==> config.mk <==
export PLATFORM = ihp-sg13g2
export DESIGN_NAME = awb_gain_ctrl
export DESIGN_NICKNAME = d
export VERILOG_FILES = /design/src/rtl/awb_gain_ctrl.sv
export SDC_FILE = /design/constraint.sdc
export NUM_CORES = 1
export LEC_CHECK = 0
export BUFFER_PORTS_ARGS = -buffer_cell sg13g2_buf_1
export CAP_MARGIN = 20
export CORE_AREA = 18 18 251 254
export CTS_BUF_LIST = sg13g2_buf_2
export DETAILED_ROUTE_END_ITERATION = 8
export DIE_AREA = 0 0 269 272
export PLACE_DENSITY = 0.87
export SYNTH_ARGS = -nofsm -noshare
export SYNTH_HDL_FRONTEND = slang
export SYNTH_SLANG_ARGS = --single-unit
export TNS_END_PERCENT = 5
==> constraint.sdc <==
create_clock -name clk -period 5.6 [get_ports clk]
set_input_delay 0 -clock clk [delete_from_list [all_inputs] [get_ports clk]]
set_output_delay 0 -clock clk [all_outputs]
set_load 0.05 [all_outputs]
==> src/rtl/awb_gain_ctrl.sv <==
// Gray-world auto-white-balance gain controller: accumulates Bayer channel sums per
// frame, then derives K_R/K_B with one shared restoring divider and applies them atomically.
`timescale 1ns/1ps
module awb_gain_ctrl #(
  parameter int unsigned ACC_W    = 32,
  parameter int unsigned G_SHIFT  = 1,
  parameter logic [15:0] MAX_GAIN = 16'h0800
) (
  input  logic        clk,
  input  logic        rst_n,
  input  logic        frame_start_i,
  input  logic        frame_end_i,
  input  logic        valid_value_i,
  input  logic [1:0]  color_i,
  input  logic [7:0]  value_i,
  input  logic        freeze_i,
  output logic [15:0] K_R,
  output logic [15:0] K_G,
  output logic [15:0] K_B,
  output logic        valid_gain_o,
  output logic        gain_upd_o,
  output logic        busy_o,
  output logic        overrun_o
);

  localparam int unsigned QW = ACC_W + 8;
  localparam int unsigned CW = $clog2(QW);
  localparam logic [1:0] IDLE   = 2'd0;
  localparam logic [1:0] DIV_R  = 2'd1;
  localparam logic [1:0] DIV_B  = 2'd2;
  localparam logic [1:0] UPDATE = 2'd3;
  localparam logic [15:0] UNITY = 16'h0100;

  logic [1:0]       state;
  logic [ACC_W-1:0] sum_r, sum_g, sum_b;
  logic [ACC_W-1:0] nxt_r, nxt_g, nxt_b, g_snap;
  logic [ACC_W-1:0] gn, dr, db, divisor;
  logic [QW-1:0]    quo, quo_nx;
  logic [ACC_W-1:0] rem, rem_nx;
  logic [ACC_W:0]   rem_sh;
  logic             ge, last;
  logic [CW-1:0]    cnt;
  logic [15:0]      gain_r, gain_b, gain_nx, k_r, k_b;
  logic             upd, overrun;

  function automatic logic [ACC_W-1:0] sat_add(input logic [ACC_W-1:0] base,
                                               input logic [7:0] v);
    logic [ACC_W:0] s;
    s = {1'b0, base} + {{(ACC_W-7){1'b0}}, v};
    return s[ACC_W] ? '1 : s[ACC_W-1:0];
  endfunction

  // Clear happens before the add so a pixel coincident with frame_start starts the new sum.
  always_comb begin
    nxt_r = frame_start_i ? '0 : sum_r;
    nxt_g = frame_start_i ? '0 : sum_g;
    nxt_b = frame_start_i ? '0 : sum_b;
    if (valid_value_i) begin
      case (color_i)
        2'b00:   nxt_r = sat_add(nxt_r, value_i);
        2'b10:   nxt_b = sat_add(nxt_b, value_i);
        default: nxt_g = sat_add(nxt_g, value_i);
      endcase
    end
  end

  assign g_snap  = nxt_g >> G_SHIFT;
  assign divisor = (state == DIV_B) ? db : dr;
  assign rem_sh  = {rem, quo[QW-1]};
  assign ge      = rem_sh >= {1'b0, divisor};
  assign rem_nx  = ge ? ACC_W'(rem_sh - {1'b0, divisor}) : rem_sh[ACC_W-1:0];
  assign quo_nx  = {quo[QW-2:0], ge};
  assign last    = (cnt == CW'(QW - 1));
  assign gain_nx = (divisor == '0) ? UNITY :
                   (quo_nx > QW'(MAX_GAIN)) ? MAX_GAIN : quo_nx[15:0];

  always_ff @(posedge clk) begin
    if (!rst_n) begin
      state   <= IDLE;
      sum_r   <= '0;
      sum_g   <= '0;
      sum_b   <= '0;
      gn      <= '0;
      dr      <= '0;
      db      <= '0;
      quo     <= '0;
      rem     <= '0;
      cnt     <= '0;
      gain_r  <= UNITY;
      gain_b  <= UNITY;
      k_r     <= UNITY;
      k_b     <= UNITY;
      upd     <= 1'b0;
      overrun <= 1'b0;
    end else begin
      sum_r <= nxt_r;
      sum_g <= nxt_g;
      sum_b <= nxt_b;
      upd   <= 1'b0;
      if (frame_end_i && state != IDLE) overrun <= 1'b1;
      case (state)
        IDLE: begin
          if (frame_end_i) begin
            gn    <= g_snap;
            dr    <= nxt_r;
            db    <= nxt_b;
            quo   <= {g_snap, 8'h00};
            rem   <= '0;
            cnt   <= '0;
            state <= DIV_R;
          end
        end
        DIV_R: begin
          quo <= quo_nx;
          rem <= rem_nx;
          cnt <= cnt + CW'(1);
          // Last red iteration: latch the result and reload the dividend for blue.
          if (last) begin
            gain_r <= gain_nx;
            quo    <= {gn, 8'h00};
            rem    <= '0;
            cnt    <= '0;
            state  <= DIV_B;
          end
        end
        DIV_B: begin
          quo <= quo_nx;
          rem <= rem_nx;
          cnt <= cnt + CW'(1);
          if (last) begin
            gain_b <= gain_nx;
            state  <= UPDATE;
          end
        end
        UPDATE: begin
          if (!freeze_i) begin
            k_r <= gain_r;
            k_b <= gain_b;
            upd <= 1'b1;
          end
          state <= IDLE;
        end
        default: state <= IDLE;
      endcase
    end
  end

  assign K_R          = k_r;
  assign K_G          = UNITY;
  assign K_B          = k_b;
  assign valid_gain_o = 1'b1;
  assign gain_upd_o   = upd;
  assign busy_o       = (state != IDLE);
  assign overrun_o    = overrun;

endmodule

======== Word-level counts from Yosys, hierarchy flattened ========
Index checks and enable logic that the tools add are counted.
W data, S select, Z words.
word-level totals
  input bits .............................. 16
  bits in registers ....................... 337
  output and inout port bits .............. 52
  RAM bits ................................ 0
  memories ................................ 0
  bits in latches ......................... 0
  logic and storage cells ................. 76
  bits in read-only memories .............. 0
operators by class
  multiplexer cells ....................... 30
  bitwise gates (word level) .............. 1
  multipliers ............................. 0
  reductions and logical operators ........ 14
  $lt $le $gt $ge ......................... 2
  shift-type cells ........................ 0
  div/mod/pow operators ................... 0
  $add $sub $neg .......................... 5
  equal/unequal tests ..................... 8
operators by type and width
  operator                number
  $mux W32                16
  $pmux W40 S3            1
  $add A32 B8 Y33         3
  $pmux W32 S3            1
  $mux W40                2
  $gt A40 B12 Y1 const B  1
  $ge A33 B32 Y1          1
  $logic_not A32 Y1       1
  $mux W16                2
  $sub A32 B32 Y32        1
  $pmux W6 S3             1
  $mux W6                 2
  $reduce_and A2 Y1       6
  $pmux W2 S4             1
  $add A6 B1 Y6 const B   1
  $eq A2 B2 Y1 const B    3
  $eq A6 B6 Y1 const B    1
  $mux W2                 3
  $ne A2 B2 Y1 const B    3
  $logic_not A2 Y1        2
  $reduce_and A3 Y1       1
  $reduce_bool A3 Y1      1
  $eq A2 B1 Y1 const B    1
  $reduce_bool A2 Y1      1
  4 further kinds         4

======== Depth between registers and ports, before layout ========
Gate-level depths: netlist of the first run.
  depth in word-level cells ............... 7
  mapped depth ............................ 21
  gate-level depth less buffers ........... 13

======== Worst setup path before layout of the first run ========
OpenSTA, ideal clock, no wires.
  path type ............................... register to register
  from .................................... reg state[0]
  to ...................................... reg rem[29]
  cell stages (with the launch flop) ...... 20
  required time ........................... 5.472 ns
  path buffers ............................ 7
  clock period less this slack ............ 2.308 ns
  arrival ................................. 2.179 ns
  slack ................................... 3.292 ns
  library setup time ...................... 0.128 ns
  cells stage by stage .................... dfrbpq_1 -> buf_8 -> nand2b_2 -> buf_8 -> buf_4 -> mux2_1 -> xnor2_1 -> nor4_1 -> o21ai_1 -> buf_2 -> a21o_1 -> buf_2 -> nand3_1 -> nand4_1 -> o21ai_1 -> buf_2 -> buf_4 -> nand4_1 -> xor2_1 -> o21ai_1
between the ends
  word-level cells in the longest chain between the ends .. 6
  elaborated cells on any way between the ends .. 12
  those cells by class .................... add/sub (1); order compare (1); eq/ne (3); mux (4); reduce/logical (3)
ends and longest elaborated chain
  element                                             line     text
  from (decl)                                         34       logic [1:0] state;
  from (signal assigned)                              79       state <= IDLE;
  from (signal assigned)                              110      state <= DIV_R;
  from (signal assigned)                              123      state <= DIV_B;
  $eq A2 B2 Y1                                        68, 101
  $mux W32                                            68       assign divisor = (state == DIV_B) ? db : dr;
  $sub A32 B32 Y32 or $ge A33 B32 Y1 (tied branches)  71, 70
  $mux W32                                            71       assign rem_nx = ge ? ACC_W'(rem_sh - {1'b0, divisor}) : rem_sh[ACC_W-1:0];
  $mux W32                                            118      if (last) begin
  $pmux W32 S3                                        101      case (state)
  to (signal assigned)                                115      rem <= rem_nx;
  to (signal assigned)                                128      rem <= rem_nx;
  to (decl)                                           39       logic [ACC_W-1:0] rem, rem_nx;
Parallel ways exist; a longest one is shown, timed or not.
A chain may end at the register's enable or synchronous reset.

======== Worst setup path after layout of the first run ========
  from .................................... reg state[1]
  to ...................................... reg rem[1]
The elaborated chain is that of the path after synthesis.

==> results of run 1 <==
==> area by class of cell <==
class / count / area, um2 / area share
tie cells: 346 / 2510 / 0.0646
clock inverters: 43 / 254 / 0.00653
flip-flops and latches: 321 / 15700 / 0.405
multi-input cells: 1746 / 16900 / 0.435
inverters: 130 / 708 / 0.0182
clock buffers: 97 / 880 / 0.0226
repair buffers: 244 / 1890 / 0.0486
==> worst min-delay path, cell delays in order <==
cell	delay, ps
sg13g2_buf_1	200
sg13g2_nor2b_1	120
sg13g2_o21ai_1	160
sg13g2_nor2_1	40
==> synthesized netlist by cell type, drive strengths merged <==
master / number / area share
dfrbpq: 321 / 0.44
buf: 302 / 0.068
nand2: 278 / 0.056
o21ai: 270 / 0.068
a21oi: 234 / 0.059
nor2: 223 / 0.045
inv: 130 / 0.020
nand3: 92 / 0.023
xnor2: 77 / 0.031
nor3: 68 / 0.018
and2: 62 / 0.016
a221oi: 56 / 0.023
mux2: 52 / 0.026
nor2b: 52 / 0.013
a21o: 48 / 0.017
a22oi: 41 / 0.012
nand4: 34 / 0.010
xor2: 32 / 0.013
nor4: 30 / 0.0094
nand2b: 28 / 0.0073
and3: 25 / 0.0089
or2: 20 / 0.0051
and4: 9 / 0.0037
or3: 7 / 0.0025
or4: 5 / 0.0020
nand3b: 3 / 0.0011
tiehi: 1 / 0.00020
tielo: 1 / 0.00020
==> registers in the layout, indices dropped and copies added, names as in the netlist <==
| name | flops |
|---|---|
| K_B | 12 |
| K_R | 12 |
| cnt | 6 |
| db | 32 |
| dr | 32 |
| gain_b | 12 |
| gain_r | 12 |
| gain_upd_o | 1 |
| gn | 31 |
| overrun_o | 1 |
| quo | 40 |
| rem | 32 |
| state | 2 |
| sum_b | 32 |
| sum_g | 32 |
| sum_r | 32 |
==> layer usage <==
| layer | vias to the layer above | part of all wire | GRT usage |
|---|---|---|---|
| Metal5 | - | 0.0019 | 0 |
| Metal4 | 12 | 0.061 | 0.00417 |
| Metal3 | 763 | 0.43 | 0.191 |
| Metal2 | 8145 | 0.51 | 0.318 |
| Metal1 | 9107 | - | - |
==> logic make-up after synthesis <==
group | Yosys count
other | 2
multiplexers | 52
AND/OR/NAND/NOR | 936
buffers and inverters | 432
XOR/XNOR | 109
flip-flops | 321
AO/OA/AOI/OAI | 649
==> metrics by stage <==
step                      power [W]  cell area, um2  hold WS (ps)   util  std cells
after floorplan             0.00463           38300           226      -       2845
after global placement      0.00498           37500           272  0.689       2774
after detailed placement    0.00503           37500           277  0.689       2774
after CTS                   0.00594           38800          14.1  0.713       2923
after global routing        0.00626           38900          7.40  0.714       2927
final                       0.00599           38900          54.0  0.714       2927
==> final timing paths <==
path | start | to | slack (ps) | depth (start not counted)
worst max-delay path | state[1]$_SDFFE_PN0P_ | rem[1]$_SDFFE_PN0P_ | 2180 | 16
worst min-delay path | frame_start_i | sum_b[18]$_SDFF_PN0_ | 50 | 4
worst max register to register | state[1]$_SDFFE_PN0P_ | rem[1]$_SDFFE_PN0P_ | 2180 | 16
worst min register to register | overrun_o$_SDFFE_PN0P_ | overrun_o$_SDFFE_PN0P_ | 290 | 2
==> report_power, final <==
part	total, W	switching [W]	internal (W)
combinational	0.00163	0.000976	0.000651
clock	0.000963	0.000597	0.000365
sequential	0.00340	0.000120	0.00328
total	0.00599	0.00169	0.00430
==> run summary, run 1 <==
The run finished, with violations left. The checks that failed: max-fanout violations. The first global-routing pass estimated 112 mm of wire.

Kind of path behind the tightest hold check: in2reg. TritonCTS built the clock tree. In this run the post-CTS setup repair buffer count came out at 0. The tools report the count of endpoints failing hold in the final timing report as 0. Pin placement for this block handled 68 I/O pins.

The buffer cell driving the clock tree root was sg13g2_buf_2. Synthesis handed over a netlist of 2,501 instances. In this run the mean area of a mapped cell was 14.3 um2.

The detail-routed net length per standard cell was 24.0 um. At the pin with the least slew margin, the transition time is 524 ps. The final estimated routing congestion in global placement was 0.489. The register area share after synthesis is 0.439.

The total overflow left after global routing is 0. By startpoint and endpoint, the worst setup path is classified as reg2reg. The floorplan step set the die height to 272 um. Post-CTS repair changed the size of 0 cells. For this run, design rule violations remaining after detail routing come to 0. The mapped netlist covers 35,800 um2.

The area added between synthesis and finish is 8.64%. The tools report the clock buffer count from CTS as 94. The mux share of post-synthesis cell area is 0.0265. Antenna violation net count after detailed routing: 0. The floorplan has 62 rows.

For this block, the routed nets add up to 70.3 mm of wire. Dividing total power by cell area gives a power density of 154 nW/um2. The via count of the first global-routing pass is 17,400.

The basic-gate share of the synthesized area counting and, or, nand and nor cells was 0.222. The logs give 0 for the well-tap cell count and 4 for the number of H-tree levels. The number of antenna cells inserted is 0, and the largest net degree at the start of global routing is 17. The maximum vdd drop is 0.00522 V, and the biggest fanout along the worst timing path is 8. The initial DRC count is 1,351, and the number of buffer cells added on primary ports is 42.

Detailed placement ended at an HPWL of 55.0 mm. The largest individual stage delay along the critical path comes from the cell sg13g2_nor2b_1. The post-CTS clock slew at the launch and capture registers of the worst setup and hold paths is 70 ps, and the count of clock tree sinks is 321.

The core region is 54,400 um2. The initial cell density of the core was 0.657. For the amount of wire on Metal4 after detailed routing, the log shows 4.30 mm.

For this block, the via count after detailed routing is 18,000. The number of antenna violations at the first check in global routing was 0. Setup repair after global routing left no endpoint under its margin. The tools report the startpoint class of the critical path as a flop. After synthesis, the netlist uses 36 different library cells. The flop and latch count out of synthesis is 321.

The fraction of final layout cells sized beyond drive strength 1 was 0.0393. Leaving out fill and tap cells, the most frequent cells in the layout are sg13g2_tiehi (323), sg13g2_dfrbpq_1 (321), sg13g2_nand2_1 (278). The die is 269 um wide. In the post-route analysis, the smallest setup slack over all paths is 2180 ps. Based on the critical path, the design can be clocked at up to 0.293 GHz. In the final routing, the length of wire on Metal2 measures 35.5 mm. The number of buffers and inverters on the critical path was 4; the Metal3 wirelength from detailed routing was 30.3 mm. For the worst setup path, the data arrival time is 3830 ps.

Worst-case clock skew: 64.3 ps. The run gives 5 as the first-pass detailed-route iteration total. Broken down by cell family, the worst path's largest delay share belongs to compound AO/OA/AOI/OAI gates. The run gives 0.791 as the worst-case headroom to the max-slew limit. The total global routing track utilization came out at 0.125. The tools report the number of max-fanout violations in the final report as 1. The area fraction in compound gates after synthesis was 0.180; the total number of yosys warnings was 1. Counting along the longest clock path gives a buffer depth of 3. For the sum of negative setup slack, the log shows 0 ps.

The die outline area came out at 73,200 um2. For the worst setup path, the data required time is 6010 ps. The smallest clock period supported by the final layout is computed as 3420 ps. The run gives 540 ps as the clock latency at the later pin of the worst-skew pair. The filler cells instantiated in the layout total 2,574.

Before CTS, the worst setup slack after placement is 2200 ps. In this run the static leakage power is 1140 nW. For this run, the post-layout net count is 2,899. The parity-gate share of the synthesized area counting xor and xnor cells was 0.0442. The critical path goes through nor2b_1, buf_1, mux2_1, o21ai_1, a221oi_1, o21ai_1, a21o_1, nand3_1, nand4_1, o21ai_1, buf_1, buf_1, buf_1, nand3_1, xor2_1, o21ai_1.

The largest single stage delay on the critical path is 370 ps. Across the run, the number of max-cap violations was 0. The tools report the kind of capture point of the worst setup path as a flop. The fraction of the cycle the final worst path needs was 0.610.

Dominant combinational cell family by area after synthesis: simple AND/OR/NAND/NOR gates. Setup violations remaining at the end of the flow were counted as 0. The count of pins over their slew limit came out at 0. The number of buffers inserted for hold repair after clock tree synthesis was 9. Using the TritonRoute via totals, the vias-per-cell ratio works out to 6.16. The library cell used most frequently in the layout, excluding fill and tap cells, is sg13g2_tiehi.
Note: power is estimated with default switching activity, not from simulation.
==> run 2, diff against run 1 <==
Settings changed: ABC_AREA from default to 1, CORE_AREA 18 18 251 254 to 18 18 252 255, DIE_AREA 0 0 269 272 to 0 0 270 273, PLACE_DENSITY 0.87 to 0.83.
Clock period 5.6 ns to 3.2 ns, I/O delays scaled along.
==> run 2 against run 1 <==
Against the previous run: the run ends with max-fanout violations, negative setup slack unresolved; combinational power increased by 32%; maximum frequency rose by 0.30%; clock skew shrank 33 ps; via count shrank 3.3%; sequential share of layout area rose by 0.22 points; synthesized cell count decreased by 3.6%; power rose by 59%; non-clock buffer count rose by 82; hold slack improved by 3.5 ps; final cell count rose by 4.0%; clock power is 70% higher; critical path type unchanged; critical endpoint is now rem[9]$_SDFFE_PN0P_.
==> run summary, run 2 <==
From bottom edge to top edge, the die measures 273 um. Clock-pin slew was measured on the worst setup and hold paths at 60 ps. Data arrives at the worst endpoint at 3780 ps.

The Metal3 wirelength from detailed routing is 27.7 mm, and the final critical delay including setup and external delays is 3410 ps. Placeable core area: 54,800 um2. The actual slew at the worst max-slew pin is 511 ps. Synthesis produced 2,411 cells.

The logs give -1280 ps for the sum of negative setup slack and -206 ps for the worst-case setup margin in the final layout. Counting cells, the worst reg-to-reg path comes to 35. The flop and latch count out of synthesis is 321.

0 antenna diodes ended up in the layout. The count of endpoints failing hold in the final timing report came out at 0. Buffer cell driving the clock tree root: sg13g2_buf_2. TritonCTS built the clock tree.

The checks that failed: max-fanout violations, negative setup slack. The synthesized design spends more area on one cell type than any other, namely sg13g2_dfrbpq_1. Fill cells in the final layout number 2,591. The fraction of the cycle the final worst path needs was 1.06; the number of distinct library cell variants in the gate-level netlist after synthesis was 41. By area the synthesized netlist is led by sg13g2_dfrbpq_1 (46%), sg13g2_a21oi_1 (7.2%), sg13g2_nand2_1 (6.5%), sg13g2_inv_1 (5.5%), sg13g2_o21ai_1 (5.3%). By count the netlist is led by sg13g2_inv_1 (343), sg13g2_dfrbpq_1 (321), sg13g2_nand2_1 (303), sg13g2_a21oi_1 (269), sg13g2_nor2_1 (229). The final layout contains 3,020 nets. The congestion estimate from routability-driven global placement came to 0.457. Clock latency on the worst-skew pair, taken at its later pin, is 500 ps. The setup slack after placement came out at -92.5 ps. The worst setup path is captured at a flop. Summed over all nets, wire length on Metal4 after detailed routing comes to 4.18 mm. The startpoint identified for the worst hold timing path is frame_start_i.

The number of max-fanout violations in the final report is 1. The run gives 0.116 as the total global routing track utilization. The endpoint of the most critical setup path was rem[9]$_SDFFE_PN0P_.

The total overflow reported by the global router is 0. The run gives 24 as the count of final setup violators. Of all nets on the critical path, the largest fanout is 6.

The placed wire-length estimate is 51.2 mm. Dividing total power by cell area gives a power density of 246 nW/um2. The number of antenna violations at the first check in global routing was 1. Among all flip-flop cells after synthesis, the most frequent one is sg13g2_dfrbpq_1. After the first detailed-routing iteration, the DRC count stood at 1,208. The die outline width works out to 270 um.

Share of the synthesized area in the top cell type: 0.463. In this run the worst setup path begins at state[0]$_SDFFE_PN0P_. The detail-routed net length per standard cell was 22.0 um. Largest register by flop count: quo.

The floorplan step defined a die boundary enclosing 73,700 um2. The run gives 30.9 ps as the worst-case clock skew. In this run the number of H-tree levels came out at 4. The total number of yosys warnings came out at 1. The most common cell after layout, fill and taps aside was sg13g2_inv_1. The worst-case headroom to the max-slew limit was 0.796. The clock buffer count from CTS was 91. After synthesis, the mean cell area works out to 14.1 um2.

The finished layout holds 3,043 standard cells, fillers aside. The run gives 0.706 as the post-layout utilization of the core. For this run, the detailed router's first-pass iteration total came to 5. The wire length of the first global-routing pass came out at 105 mm.

Kind of path behind the tightest hold check: in2reg. The maximum vdd drop was 0.00702 V; the total routed wire length on the Metal2 layer was 35.0 mm. By instance count, the cell type seen most on the critical path is sg13g2_buf_1.

The register area share after synthesis is 0.463, and the number of buffer cells added on primary ports is 42. The antenna violation net count after detailed routing was 0. On the critical path the largest part of the delay comes from buffers and inverters. The fraction of final layout cells sized beyond drive strength 1 was 0.0996. The endpoint identified for the worst register-to-register timing path is rem[9]$_SDFFE_PN0P_.

The register with the most flip-flops in the layout has 40 of them. The total number of cells along the worst setup path was 35; the area added between synthesis and finish was 13.8%. The tree built by TritonCTS fans out to 321 sinks. The maximum number of buffers from clock root to sink is 3. The floorplan has 62 rows. The flow ran to the end, but the final reports show violations. In this run the register-to-register setup slack is -210 ps. Entering global routing, the biggest net connects 17 pins. Counting tap cells, the placed design contains a total of 2,824 instances. Using the TritonRoute via totals, the vias-per-cell ratio works out to 5.73. The worst register-to-register path begins at state[0]$_SDFFE_PN0P_.

The achievable frequency was 0.294 GHz. The number of placed I/O pins is 68. STA classifies the critical path startpoint as a flop.

The total chip power is 0.00952 W. The via count of the first global-routing pass is 16,800. The run gives 1190 nW as the leakage power. The initial cell density of the core came out at 0.620. Data on the critical path is required at its endpoint by 3580 ps. The setup path with the least slack is of type reg2reg.

Summing over every cut layer, the via total after detailed routing is 17,400. The top cell types in the final layout, fill and taps aside, are sg13g2_inv_1 (372), sg13g2_tiehi (323), sg13g2_dfrbpq_1 (320). The routed design has 66.9 mm of wire. Well-tap cell count: 0. Cell with the most instances after synthesis: sg13g2_inv_1. Number of buffers and inverters on the critical path: 22. The count of pins over their slew limit was 0. After synthesis the cells add up to 34,000 um2. The slowest stage of the critical path is the sg13g2_dfrbpq_2 cell.

Across the run, the number of max-cap violations was 0. In the routed design, unresolved DRC markers number 0. The largest stage delay on the critical path came out at 220 ps. Setup repair after global routing could not meet its margin everywhere.
run 2: changes by cell type in the layout (fill, tap and decap cells not counted), sizes merged, moves of 23 or more:
cell	previous run	this run
inv	173	399
nor2	223	262
buf	328	410
mux2	52	1
nand3	92	69
nand2	278	359
xnor2	77	52
and2	62	5
a21o	48	8
a21oi	234	292
o21ai	270	198
nor3	68	37
run 2: cell families after synthesis:
logic type / share of synthesized area
AO/OA/AOI/OAI: 0.172
buffers and inverters: 0.113
flip-flops: 0.463
XOR/XNOR: 0.0346
AND/OR/NAND/NOR: 0.217
other: 0.000427
multiplexers: 0.000534
run 2: how the worst min path moves through the flow:
stage,end,slack [ps],cells past startpoint
global route,sum_r[0]$_SDFF_PN0_,10,5
floorplan,gain_upd_o$_SDFF_PN0_,60,1
CTS,sum_b[1]$_SDFF_PN0_,10,6
global placement,gain_upd_o$_SDFF_PN0_,140,2
detailed placement,gain_upd_o$_SDFF_PN0_,160,2
finish,sum_r[0]$_SDFF_PN0_,60,5
run 2: layer usage:
metal | GRT usage | share of wire
Metal4 | 0.00413 | 0.062
Metal2 | 0.300 | 0.52
Metal5 | 0 | 0.0014
Metal3 | 0.174 | 0.41
run 2: tightest hold or removal path, cell delays in order:
cell and delay, ps:
sg13g2_buf_1 180, sg13g2_inv_16 60, sg13g2_nand2_1 80, sg13g2_xnor2_1 110, sg13g2_a21oi_1 70
run 2: layout make-up:
cell class              instances  area (um2)  share of cell area
flip-flops and latches        321       15700               0.407
multi-input cells            1554       14500               0.374
repair buffers                326        2770              0.0716
tie cells                     346        2510              0.0649
inverters                     364        2100              0.0543
clock buffers                  97         880              0.0228
clock inverters                35         203             0.00526
run 2: power breakdown:
part	total (W)	internal, W	switching, W
sequential	0.00572	0.00564	0.0000805
combinational	0.00215	0.000940	0.00121
clock	0.00164	0.000630	0.00101
total	0.00952	0.00721	0.00231
run 2: what timing repair did:
action                     4_1_cts  5_1_grt
pin swaps                        5       31
setup endpoints to repair       59      147
hold buffers                    12        1
hold endpoints to repair        44        1
gates resized for setup         11       48
setup buffers                    2       73
run 2: through the flow:
| stage | hold WS [ps] | area, um2 |
|---|---|---|
| finish | 57.5 | 38700 |
| global route | 9.75 | 38700 |
| CTS | 11.9 | 37800 |
| detailed placement | 155 | 36500 |
| global placement | 144 | 36500 |
| floorplan | 58.1 | 36500 |
==> run 3, diff against run 2 <==
Settings changed: RECOVER_POWER from default to 50.
==> run 3 against run 2 <==
Against the previous run: the run still ends with max-fanout violations, negative setup slack unresolved; hold slack worse by 21 ps; maximum frequency shrank 1.2%; clock power is essentially flat; global-route usage unchanged; count of clock-buffer cells in the layout is the same; combinational power is essentially flat; first-iteration DRC count rose by 7.7%; die area did not move; setup slack lost 43 ps; clock skew increased by 1.1 ps; critical path type unchanged; highest routed layer unchanged.
==> run summary, run 3 (synthesized netlist as in run 2, its figures left out) <==
The fraction of the cycle the final worst path needs was 1.08; the initial DRC count was 1,301. The total global routing track utilization is 0.116, and the number of antenna cells inserted is 0. The net switching fraction of the power is 0.243. The tools report the antenna violation net count after detailed routing as 0.

The kind of path behind the tightest hold check was in2reg. In this design, the stage delay of the slowest critical-path cell is 230 ps. The tree is rooted in a sg13g2_buf_2. Setup violations remaining at the end of the flow were counted as 39. The die outline width is 270 um, and the die outline area is 73,700 um2.

The endpoint required time on the critical path is 3580 ps, and the switching power is 0.00231 W. The biggest fanout along the worst timing path came out at 6. The checks that failed: max-fanout violations, negative setup slack.

The first global-routing pass estimated 105 mm of wire. For the worst setup path, the data arrival time is 3830 ps. The core region is 54,800 um2. STA classifies the critical path endpoint as a flop. The power per standard cell area was 246 nW/um2. Among all stages on the critical path, the largest delay is contributed by sg13g2_dfrbpq_1.

Dividing the detail-routed via count by the number of cells gives 5.73. The count of clock tree sinks was 321. The run gives 0 as the count of pins over their slew limit.

Across the routed clock network, the largest skew measured is 32.0 ps. Summed over all cells, the static leakage comes to 1190 nW. Startpoint class of the critical path: a flop. The final non-filler cell area is 38,600 um2, and the number of buffer cells added on primary ports is 42. For the pin with the worst max-slew slack, the measured transition is 489 ps.

The cell area after placement was 36,500 um2. From synthesis to final layout, the design area changed by 13.8%. Count of endpoints failing hold in the final timing report: 0. The path type of the worst setup path was reg2reg. The final layout net count is 3,020, and the clock buffer count from CTS is 91. The largest net degree at the start of global routing came out at 17. The HPWL after detailed placement is 51.2 mm. The run finished, with violations left. The internal cell power is 0.00721 W. Counting along the longest clock path gives a buffer depth of 3. Total overflow reported by the global router: 0. For the worst-case headroom to the max-slew limit, the log shows 0.805.

The combinational share of power came out at 0.226. The layout has 2,599 filler cells. The count of vias placed by the detailed router was 17,400; the flip-flop count of the largest register after layout was 40.

The logs give 5 for the first-pass detailed-route iteration total and 0 for the well-tap cell count. Largest register by flop count: quo. Across the VDD grid, the largest voltage drop is 0.00704 V.

The logs give 4 for the number of H-tree levels and 16,800 for the via count of the first global-routing pass. The run gives 0.705 as the post-layout utilization of the core. TritonCTS built the clock tree. The number of buffers and inverters on the critical path was 22. The congestion estimate from routability-driven global placement came to 0.457. The library cell used most frequently in the layout, excluding fill and tap cells, is sg13g2_inv_1. The top cell types in the final layout, fill and taps aside, are sg13g2_inv_1 (373), sg13g2_tiehi (323), sg13g2_dfrbpq_1 (321). For the initial cell density of the core, the log shows 0.620.

The number of antenna violations at the first check in global routing is 1, and the final critical delay including setup and external delays is 3450 ps. Row generation in the floorplan step produced 62 rows. The number of max-fanout violations in the final report is 1, and the detail-routed net length per standard cell is 22.0 um.

Timing would allow up to 0.290 GHz. The vertical die dimension came out at 273 um. The number of placed I/O pins was 68; the clock latency at the later pin of the worst-skew pair was 500 ps. The worst-case setup margin in the final layout came out at -249 ps.

Among cell families on the critical path, the largest total delay comes from buffers and inverters. Post-CTS clock slew at the launch and capture registers of the worst setup and hold paths: 60 ps. The cell seen most often among critical-path stages was sg13g2_buf_1.

The post-detailed-route DRC marker count is 0. Fraction of final layout cells sized beyond drive strength 1: 0.0969. Setup repair after global routing could not meet its margin everywhere. The tool flagged a number of max-cap violations equal to 0. After detailed routing, the total wire length is 66.9 mm. The tools report the share of power burned in registers as 0.601. The run gives 0.173 as the clock network fraction of design power.
run 3: changes by cell type in the layout (fill, tap and decap cells not counted), moves of 2 or more:
cell / before / now
sg13g2_nor3_1: 32 / 34
sg13g2_buf_1: 283 / 285
sg13g2_a21oi_1: 264 / 266
sg13g2_nor3_2: 5 / 3
sg13g2_buf_2: 113 / 111
sg13g2_a21oi_2: 28 / 26
run 3: tightest hold or removal path, delay by kind of cell:
kind | cells | cell delay, ps
AO/OA/AOI/OAI | 1 | 70
XOR/XNOR | 1 | 110
AND/OR/NAND/NOR | 1 | 100
buffers and inverters | 2 | 200
run 3: through the flow:
step                      worst slack [ps]  std cells  hold WS [ps]  setup TNS [ps]  total power (W)
final                                 -249       3043          36.4           -1700          0.00952
after CTS                            -6.24       2970          11.9           -11.4          0.00898
after detailed placement             -92.5       2824           155           -1640          0.00740
after global placement                22.5       2824           144               0          0.00734
after global routing                  -594       3043         -2.36          -25630          0.00991
after floorplan                        284       2755          58.1               0          0.00727
run 3: area by class of cell:
type | count | area (um2) | area share
Multi-Input combinational cell | 1554 | 14500 | 0.374
Clock inverter | 35 | 203 | 0.00526
Tie cell | 346 | 2510 | 0.0650
Timing Repair Buffer | 326 | 2760 | 0.0715
Clock buffer | 97 | 880 | 0.0228
Sequential cell | 321 | 15700 | 0.407
Inverter | 364 | 2100 | 0.0543
run 3: worst paths after layout:
kind | start | to | slack [ps] | cells after the start
worst max-delay path | state[0]$_SDFFE_PN0P_ | rem[9]$_SDFFE_PN0P_ | -250 | 35
worst min register to register | gain_r[0]$_SDFFE_PN0P_ | K_R[0]$_SDFFE_PN0P_ | 280 | 2
worst max register to register | state[0]$_SDFFE_PN0P_ | rem[9]$_SDFFE_PN0P_ | -250 | 35
worst min-delay path | frame_start_i | sum_r[0]$_SDFF_PN0_ | 40 | 5
run 3: timing repair:
| action | in CTS | in global routing |
|---|---|---|
| endpoints found under the setup margin | 59 | 147 |
| endpoints found under the hold margin | 44 | 1 |
| gates resized for setup | 11 | 48 |
| pin swaps | 5 | 31 |
| setup buffers | 2 | 73 |
| hold buffers | 12 | 1 |
run 3: power groups by stage:
stage	Clock [W]	Sequential [W]	Combinational [W]
final	0.00165	0.00572	0.00215
after detailed placement	0	0.00581	0.00159
after global placement	0	0.00581	0.00153
after CTS	0.00164	0.00572	0.00162
after floorplan	0	0.00578	0.00148
after global routing	0.00183	0.00572	0.00235
run 3: per-layer routing:
layer / vias to the layer above / global-route usage / wire length, um
Metal5: - / 0 / 169
Metal1: 8862 / - / -
Metal2: 7897 / 0.300 / 35000
Metal4: 18 / 0.00413 / 4150
Metal3: 668 / 0.174 / 27600
